`config.mk`:
```
export PLATFORM = ihp-sg13g2
export DESIGN_NAME = ifetch_queue
export DESIGN_NICKNAME = d
export VERILOG_FILES = /design/src/rtl/ifetch_queue_pkg.sv /design/src/rtl/ifq_fifo.sv /design/src/rtl/ifetch_queue.sv
export SDC_FILE = /design/constraint.sdc
export NUM_CORES = 1
export LEC_CHECK = 0
export BUFFER_PORTS_ARGS = -buffer_cell sg13g2_buf_4
export CORE_ASPECT_RATIO = 1.2
export CORE_MARGIN = 24
export CORE_UTILIZATION = 30
export CTS_BUF_LIST = sg13g2_buf_8
export DETAILED_ROUTE_END_ITERATION = 16
export MAX_ROUTING_LAYER = Metal4
export RECOVER_POWER = 25
export SETUP_SLACK_MARGIN = 0.02
export SYNTH_ARGS = -nofsm -noshare
export SYNTH_HDL_FRONTEND = slang
export SYNTH_SLANG_ARGS = --single-unit
```
`constraint.sdc`:
```
create_clock -name clk -period 1.8 [get_ports clk]
set_input_delay 0.18 -clock clk [delete_from_list [all_inputs] [get_ports clk]]
set_output_delay 0.18 -clock clk [all_outputs]
set_load 0.01 [all_outputs]
```
`src/rtl/ifetch_queue_pkg.sv`:
```
// Shared types and constants for the instruction-fetch queue.
package ifetch_queue_pkg;

    localparam int unsigned ADDR_SIZE  = 32;
    localparam int unsigned INSTR_SIZE = 32;
    localparam int unsigned XLEN       = 32;

    localparam logic [INSTR_SIZE-1:0] IFQ_NOP = 32'h0000_0013;

    typedef enum logic [1:0] {
        IFQ_FETCH = 2'd0,
        IFQ_STALL = 2'd1,
        IFQ_DRAIN = 2'd2
    } ifq_state_e;

    typedef struct packed {
        logic [INSTR_SIZE-1:0] instr;
        logic [ADDR_SIZE-1:0]  pc;
    } ifq_entry_t;

endpackage

```
`src/rtl/ifq_fifo.sv`:
```
// Instruction/PC storage FIFO with wrapping pointers, synchronous clear
// and asynchronous reset.
module ifq_fifo
    import ifetch_queue_pkg::*;
#(
    parameter int unsigned DEPTH = 4,
    parameter int unsigned CNT_W = $clog2(DEPTH + 1)
) (
    input  logic             clk_i,
    input  logic             rst_i,
    input  logic             clr_i,
    input  logic             push_i,
    input  logic             pop_i,
    input  ifq_entry_t       wdata_i,
    output ifq_entry_t       rdata_o,
    output logic [CNT_W-1:0] count_o,
    output logic             empty_o
);

    localparam int unsigned PTR_W = $clog2(DEPTH);

    logic [PTR_W-1:0] rd_ptr_q, wr_ptr_q;
    logic [CNT_W-1:0] count_q;
    ifq_entry_t       mem_q [DEPTH];
    logic             do_push, do_pop;

    assign do_pop  = pop_i && (count_q != '0);
    assign do_push = push_i && ((count_q != CNT_W'(DEPTH)) || do_pop);

    always_ff @(posedge clk_i or posedge rst_i) begin
        if (rst_i) begin
            rd_ptr_q <= '0;
            wr_ptr_q <= '0;
            count_q  <= '0;
        end else if (clr_i) begin
            rd_ptr_q <= '0;
            wr_ptr_q <= '0;
            count_q  <= '0;
        end else begin
            if (do_push) wr_ptr_q <= wr_ptr_q + 1'b1;
            if (do_pop)  rd_ptr_q <= rd_ptr_q + 1'b1;
            case ({do_push, do_pop})
                2'b10:   count_q <= count_q + 1'b1;
                2'b01:   count_q <= count_q - 1'b1;
                default: count_q <= count_q;
            endcase
        end
    end

    always_ff @(posedge clk_i) begin
        if (do_push && !clr_i) mem_q[wr_ptr_q] <= wdata_i;
    end

    assign rdata_o = mem_q[rd_ptr_q];
    assign count_o = count_q;
    assign empty_o = (count_q == '0);

endmodule

```
`src/rtl/ifetch_queue.sv`:
```
// Instruction-fetch front end: credit-limited imem requests, response FIFO,
// redirect flush. Define IFQ_BYPASS_EN for a 0-cycle empty-FIFO bypass.
module ifetch_queue
    import ifetch_queue_pkg::*;
#(
    parameter int unsigned          DEPTH           = 4,
    parameter int unsigned          MAX_OUTSTANDING = 2,
    parameter logic [ADDR_SIZE-1:0] RESET_PC        = 32'h0000_0000
) (
    input  logic                         clk,
    input  logic                         reset,
    input  logic                         redirect_i,
    input  logic [ADDR_SIZE-1:0]         redirect_pc_i,
    output logic                         imem_req_o,
    output logic [ADDR_SIZE-1:0]         imem_addr_o,
    input  logic                         imem_gnt_i,
    input  logic                         imem_rvalid_i,
    input  logic [INSTR_SIZE-1:0]        imem_rdata_i,
    output logic                         instr_valid_o,
    output logic [INSTR_SIZE-1:0]        instr_o,
    output logic [ADDR_SIZE-1:0]         pc_o,
    input  logic                         instr_ready_i,
    output logic [$clog2(DEPTH+1)-1:0]   count_o
);

    localparam int unsigned CNT_W = $clog2(DEPTH + 1);
    localparam int unsigned OUT_W = $clog2(MAX_OUTSTANDING + 1);

    ifq_state_e           state_q;
    logic [ADDR_SIZE-1:0] fetch_pc_q, fetch_pc_d;
    logic [ADDR_SIZE-1:0] resp_pc_q, resp_pc_d;
    logic [OUT_W-1:0]     outst_q, outst_d;
    logic [OUT_W-1:0]     discard_q, discard_d;
    logic [CNT_W-1:0]     count, count_d;
    logic                 fifo_empty, fifo_push, fifo_pop;
    logic                 grant, accept;
    ifq_entry_t           head, wentry;

    function automatic logic has_credit(input logic [CNT_W-1:0] cnt,
                                        input logic [OUT_W-1:0] outst);
        return ((32'(cnt) + 32'(outst)) < DEPTH) && (32'(outst) < MAX_OUTSTANDING);
    endfunction

    assign imem_req_o  = !reset && (state_q == IFQ_FETCH) && has_credit(count, outst_q);
    assign imem_addr_o = fetch_pc_q;
    assign grant       = imem_req_o && imem_gnt_i;
    assign accept      = imem_rvalid_i && (discard_q == '0);
    assign wentry      = '{instr: imem_rdata_i, pc: resp_pc_q};

`ifdef IFQ_BYPASS_EN
    logic bypass;
    assign bypass    = accept && fifo_empty && !redirect_i;
    assign fifo_push = accept && !redirect_i && !(bypass && instr_ready_i);
`else
    assign fifo_push = accept && !redirect_i;
`endif
    assign fifo_pop  = instr_valid_o && instr_ready_i && !redirect_i;

    always_comb begin
        instr_valid_o = !fifo_empty;
        instr_o       = fifo_empty ? IFQ_NOP : head.instr;
        pc_o          = fifo_empty ? RESET_PC : head.pc;
`ifdef IFQ_BYPASS_EN
        if (bypass) begin
            instr_valid_o = 1'b1;
            instr_o       = imem_rdata_i;
            pc_o          = resp_pc_q;
        end
`endif
    end

    // Redirect wins over same-cycle grant/push/pop; every request already
    // granted (including this cycle's) still returns and must be discarded.
    always_comb begin
        outst_d = outst_q;
        if (grant)         outst_d = outst_d + 1'b1;
        if (imem_rvalid_i) outst_d = outst_d - 1'b1;

        discard_d = discard_q;
        if (redirect_i)                                  discard_d = outst_d;
        else if (imem_rvalid_i && (discard_q != '0))     discard_d = discard_q - 1'b1;

        count_d = count;
        if (redirect_i) begin
            count_d = '0;
        end else begin
            if (fifo_push)               count_d = count_d + 1'b1;
            if (fifo_pop && !fifo_empty) count_d = count_d - 1'b1;
        end

        fetch_pc_d = fetch_pc_q;
        resp_pc_d  = resp_pc_q;
        if (redirect_i) begin
            fetch_pc_d = redirect_pc_i;
            resp_pc_d  = redirect_pc_i;
        end else begin
            if (grant)  fetch_pc_d = fetch_pc_q + ADDR_SIZE'(4);
            if (accept) resp_pc_d  = resp_pc_q + ADDR_SIZE'(4);
        end
    end

    always_ff @(posedge clk or posedge reset) begin
        if (reset) begin
            state_q    <= IFQ_FETCH;
            fetch_pc_q <= RESET_PC;
            resp_pc_q  <= RESET_PC;
            outst_q    <= '0;
            discard_q  <= '0;
        end else begin
            fetch_pc_q <= fetch_pc_d;
            resp_pc_q  <= resp_pc_d;
            outst_q    <= outst_d;
            discard_q  <= discard_d;
            if (redirect_i) begin
                state_q <= (outst_d != '0) ? IFQ_DRAIN : IFQ_FETCH;
            end else begin
                case (state_q)
                    IFQ_DRAIN: if (discard_d == '0) state_q <= IFQ_FETCH;
                    default:   state_q <= has_credit(count_d, outst_d) ? IFQ_FETCH : IFQ_STALL;
                endcase
            end
        end
    end

    ifq_fifo #(
        .DEPTH (DEPTH),
        .CNT_W (CNT_W)
    ) u_fifo (
        .clk_i   (clk),
        .rst_i   (reset),
        .clr_i   (redirect_i),
        .push_i  (fifo_push),
        .pop_i   (fifo_pop),
        .wdata_i (wentry),
        .rdata_o (head),
        .count_o (count),
        .empty_o (fifo_empty)
    );

    assign count_o = count;

endmodule

```
==> results of run 1 <==
==> stage by stage <==
stage | power (mW) | setup WS, ps
finish | 22.8 | 170
global route | 23.8 | 28.4
CTS | 23.0 | 33.3
detailed placement | 18.8 | 158
global placement | 18.7 | 165
floorplan | 17.3 | 108
==> power breakdown <==
group	total, mW	switching (mW)	internal, mW
clock network	4.23	1.89	2.34
registers	14.1	0.922	13.2
logic	4.50	1.55	2.95
==> area by class of cell <==
cell class	instances	area share
Timing Repair Buffer	317	0.101
Clock inverter	3	0.000573
Sequential cell	331	0.465
Multi-Input combinational cell	728	0.337
Inverter	28	0.00437
Tie cell	256	0.0533
Clock buffer	57	0.0386
==> Yosys cell counts (10+ instances only) <==
library cell	instances	area, um^2
buf_2	23	209
nand2_1	22	160
a21oi_1	16	145
inv_1	28	152
nor3_1	21	191
and4_1	10	145
nor2b_1	68	617
nor2_1	34	247
nand4_1	21	229
a221oi_1	10	145
mux4_1	64	2440
nor4_1	19	207
mux2_1	306	5550
dfrbpq_1	331	16200
buf_1	54	392
buf_8	20	472
xor2_1	18	261
buf_4	20	290
nand3_1	24	218
xnor2_1	33	479
o21ai_1	13	118
==> state kept, by name (all words and copies together), names as in the netlist <==
name,count
resp_pc_q,31
outst_q,2
u_fifo.rd_ptr_q,2
state_q,2
discard_q,2
u_fifo.wr_ptr_q,2
u_fifo.mem_q,256
imem_addr_o,31
u_fifo.count_o,3
==> worst paths after layout <==
kind / to / start
max: instr_o[1] / u_fifo.rd_ptr_q[0]
min: resp_pc_q[0] / redirect_pc_i[0]
max reg2reg: imem_addr_o[22] / u_fifo.count_o[2]
min reg2reg: u_fifo.mem_q[1][31] / u_fifo.mem_q[1][31]
max in group asynchronous: resp_pc_q[29] / reset
min in group asynchronous: resp_pc_q[15] / reset
==> kinds of logic (layout without fill, tap and decap cells) <==
family | count (synthesis) | count (layout) | synth area share
compound gates | 44 | 44 | 0.0160
xor+xnor | 51 | 51 | 0.0251
buf+inv | 145 | 405 | 0.0514
flops | 331 | 331 | 0.550
mux | 370 | 370 | 0.271
other cells | 1 | 256 | 0.000246
simple gates | 263 | 263 | 0.0859
==> cells in the final DEF (no fill, tap or decap), drive strengths merged, types with 10 or more instances in the layout <==
cell type	synthesis	final
dfrbpq	331	331
nand2	23	23
mux4	64	64
buf	117	366
nor4	21	21
nor2	34	34
a21oi	16	16
xnor2	33	33
nand3	24	24
and4	11	11
xor2	18	18
o21ai	13	13
a221oi	10	10
mux2	306	306
nor2b	68	68
inv	28	31
tiehi	1	256
nor3	25	25
nand4	21	21
==> routing by layer <==
metal   track usage  vias to the layer above
Metal5            -                        -
Metal4            0                        0
Metal3        0.101                       78
Metal2        0.126                     4652
Metal1            -                     5429
==> what timing repair did <==
action,4_1_cts,5_1_grt
hold buffers,0,1
setup endpoints to repair,35,48
pin swaps,0,0
setup buffers,0,0
resized for setup,2,11
endpoints found under the hold margin,0,1
==> out/results.txt, run 1 <==
Outcome: completed
Flops & latches, synth: 331
Fin nets: 1783
Area Overhead vs Synth: 18.3%
Hold Vio Cnt, Final: 0
Crit start category: flop
Crit path max fanout: 8
Min-Delay Path Depth: 2
WL Metal2: 27800 um
Initial antenna violation count: 0
Top sig layer: Metal4
Max IR drop VDD: 6820 uV
N_diodes: 0
TritonCTS Buffers: 51
# Taps: 0
CP peak stage delay: 230 ps
Antenna Violating Nets Remaining: 0
Fillers: 5921
Die Wd: 334 um
Residual DRC count: 0
CP Buf/Inv Count: 4
Placed cell area: 33700 um^2
Clk root buf: buf_8
Warnings, synthesis: 1
CTS clk-pin slew, worst paths: 30 ps
Post-synthesis sequential area ratio: 0.550
Setup TNS: 0 ps
Clk Latency, worst-skew pair: 310 ps
H-tree depth: 3
Finish-stage setup viols: 0
Hpwl dp: 44200 um
DR vias: 10159
CP Class: reg2out
Clock sink count: 331
Unrepaired setup endpoints after global routing: false
Pwr/cell area: 655 nW/um^2
Die H: 391 um
Leak: 4130 nW
Ports: 171
Clk buf depth: 3
WL final: 56400 um
Pre-Repair DR Iteration Count: 4
TritonCTS clock tree: built
Routed vias/inst: 5.91
Max-fanout violation count: 0
Slowest cell on crit path: dfrbpq_1
Port-buffer cells: 170
Core ar.: 97300 um^2
Die area: 131000 um^2
Max_cap viols: 0
Initial DRC count: 390
Metal3 WL: 28300 um
R2R Setup Slk: 200 ps
Final min period: 1630 ps
Total GRT Usage: 0.0776
Placed cells: 1659
Row cnt: 90
CP endpoint kind: output port
Non-Filler Instances: 1720
Worst slew margin: 0.831
Share of layout cells above drive strength 1: 0.144
Cells along the critical path: buf_2 > buf_4 > buf_1 > mux4_1 > or2_1 > buf_4
Avg WL per Cell: 32.8 um
Initial Util: 0.303
First-pass GRT wire length: 85800 um
F_max: 0.613 GHz
Syn Inst Count: 1205
CP top delay family: buffers and inverters
Slew Viols, Final: 0
Syn avg cell area: 24.5 um^2
Worst Path Arrival: 1450 ps
Worst R2R Path Depth: 7
Hold/Removal Path Class: in2reg
Hold WS: 68.0 ps
Tcrit/Tclk final: 0.906
Post-layout util: 0.358
GPL Wtd Cong: 0.679
Vias in the first global route: 11629
Netlist cell types: 33
Worst Skew: 7.13 ps
Crit path top cell by count: buf_4
Top FF cell, synth: dfrbpq_1
Metal4 Wirelength: 355 um
Area taken by multi-input logic gates: 11700 um^2
Slew of the pin with the lowest slew margin: 424 ps
Largest net degree at the start of global routing: 9
Levels on crit path: 6
Reg area: 16200 um^2
GRT overflow: 0
Worst Path Required: 1620 ps
Post-route cell area: 34900 um^2
Mapped cell area: 29500 um^2
No activity file was read; power rests on OpenSTA's default activity.
==> run 2, diff against run 1 <==
REMOVE_ABC_BUFFERS = 1   (was not set)
==> run 2 against run 1 <==
  * Critical path depth fell by 1
  * Register-to-register slack got worse by 20 ps
  * Fmax rose by 0.13%
  * Critical path type unchanged
==> out/results.txt, run 2 (synthesis results as in run 1) <==
Core ar.: 97300 um^2
CTS clk-pin slew, worst paths: 30 ps
Die Wd: 334 um
Worst slew margin: 0.806
Crit start category: flop
RR Endpoint: u_fifo.mem_q[2][48]
N_diodes: 0
Worst Setup Slack, final: 172 ps
Row cnt: 90
Metal3 WL: 29800 um
Initial DRC count: 384
Area Overhead vs Synth: 18.2%
Hold/Removal Path Class: in2reg
Port-buffer cells: 170
Largest net degree at the start of global routing: 9
Reg power frac: 0.616
Initial antenna violation count: 0
F_max: 0.614 GHz
TritonCTS Buffers: 51
Finish-stage setup viols: 0
Fin nets: 1779
Total GRT Usage: 0.0782
GPL Wtd Cong: 0.684
Max reg flops: 256
Initial Util: 0.303
Slew of the pin with the lowest slew margin: 486 ps
Worst R2R Path Depth: 8
FF-to-FF Start: discard_q[0]
Pre-Repair DR Iteration Count: 4
Die area: 131000 um^2
DR vias: 10071
Vias in the first global route: 11442
Hold path startpoint: redirect_pc_i[8]
Max-fanout violation count: 0
Metal4 Wirelength: 336 um
Unrepaired setup endpoints after global routing: true
H-tree depth: 3
Routed vias/inst: 5.87
CP Class: reg2out
Clk buf depth: 3
Post-route cell area: 34800 um^2
Clk root buf: buf_8
Worst Skew: 6.88 ps
Leak: 4130 nW
Final min period: 1630 ps
TritonCTS clock tree: built
Clock sink count: 331
Post-layout util: 0.358
Placed cell area: 33700 um^2
Reg with most FFs: u_fifo.mem_q
Share of layout cells above drive strength 1: 0.142
Slew Viols, Final: 0
Max_cap viols: 0
Setup TNS: 0 ps
Crit path max fanout: 8
Fillers: 5951
Avg WL per Cell: 33.3 um
First-pass GRT wire length: 86100 um
Int Power: 18.4 mW
WL Metal2: 27000 um
Clk Latency, worst-skew pair: 310 ps
Hold Vio Cnt, Final: 0
Post-Place Setup Slack: 191 ps
Antenna Violating Nets Remaining: 0
Clock share of power: 0.186
Tot Pwr: 22.8 mW
Die H: 391 um
Tcrit/Tclk final: 0.904
Outcome: completed
Max IR drop VDD: 6340 uV
Combinational share of power: 0.197
Ports: 171
Worst Path Required: 1620 ps
CP endpoint kind: output port
WL final: 57100 um
WHS Endpoint: imem_addr_o[8]
Commonest non-fill, non-tap cell in the layout: dfrbpq_1
Worst Path Arrival: 1450 ps
GRT overflow: 0
Hpwl dp: 44800 um
Net Sw Frac: 0.191
Commonest non-fill, non-tap cells in the layout: dfrbpq_1 (330), mux2_1 (306), tiehi (256)
Min-Delay Path Depth: 3
Residual DRC count: 0
P_sw: 4.36 mW
# Taps: 0
Pwr/cell area: 655 nW/um^2
R2R Setup Slk: 180 ps
-- run 2: worst max-delay path by stage --
stage / from / to / depth (start not counted)
2_1_floorplan: discard_q[0] / u_fifo.mem_q[0][0] / 5
3_3_place_gp: imem_rvalid_i / u_fifo.mem_q[2][48] / 9
3_5_place_dp: imem_rvalid_i / u_fifo.mem_q[2][48] / 9
4_1_cts: u_fifo.rd_ptr_q[0] / pc_o[31] / 5
5_1_grt: u_fifo.rd_ptr_q[0] / instr_o[25] / 5
6_report: u_fifo.rd_ptr_q[0] / pc_o[31] / 5
-- run 2: timing repair --
item / CTS / global route
endpoints found under the hold margin: 0 / 0
endpoints found under the setup margin: 0 / 13
hold buffers: 0 / 0
setup buffers: 0 / 0
gates resized for setup: 0 / 6
-- run 2: critical path, stage by stage, from the launching register on --
cell and delay [ps]:
dfrbpq_1 190, buf_1 200, buf_4 240, mux4_1 180, nor2b_1 180, buf_4 150
-- run 2: power by group through the flow --
stage          Clock (mW)  Combinational [mW]  Sequential (mW)
2_1_floorplan           0                3.59             13.9
3_3_place_gp            0                4.53             14.1
3_5_place_dp            0                4.60             14.2
4_1_cts              4.33                4.64             14.1
5_1_grt              4.58                4.91             14.3
6_report             4.25                4.50             14.1
-- run 2: final cells by class --
| type | instances | area, um^2 | share of cell area |
|---|---|---|---|
| clock buffer | 57 | 1340 | 0.0386 |
| inverter | 28 | 152 | 0.00438 |
| clock inverter | 4 | 23.6 | 0.000677 |
| timing repair buffer | 313 | 3510 | 0.101 |
| sequential | 331 | 16200 | 0.466 |
| tie | 256 | 1860 | 0.0533 |
| multi-input combinational | 728 | 11700 | 0.337 |
-- run 2: metal layers --
metal	GRT usage	share of wire	vias up
Metal4	0.000162	0.0059	0
Metal1	-	-	5417
Metal2	0.121	0.47	4592
Metal3	0.106	0.52	62
Metal5	-	0	-
-- run 2: metrics by stage --
stage | hold slack [ps] | cells
after floorplan | 236 | 1343
after global placement | 308 | 1656
after detailed placement | 309 | 1656
after CTS | 15.9 | 1717
after global routing | 17.4 | 1717
final | 51.9 | 1717
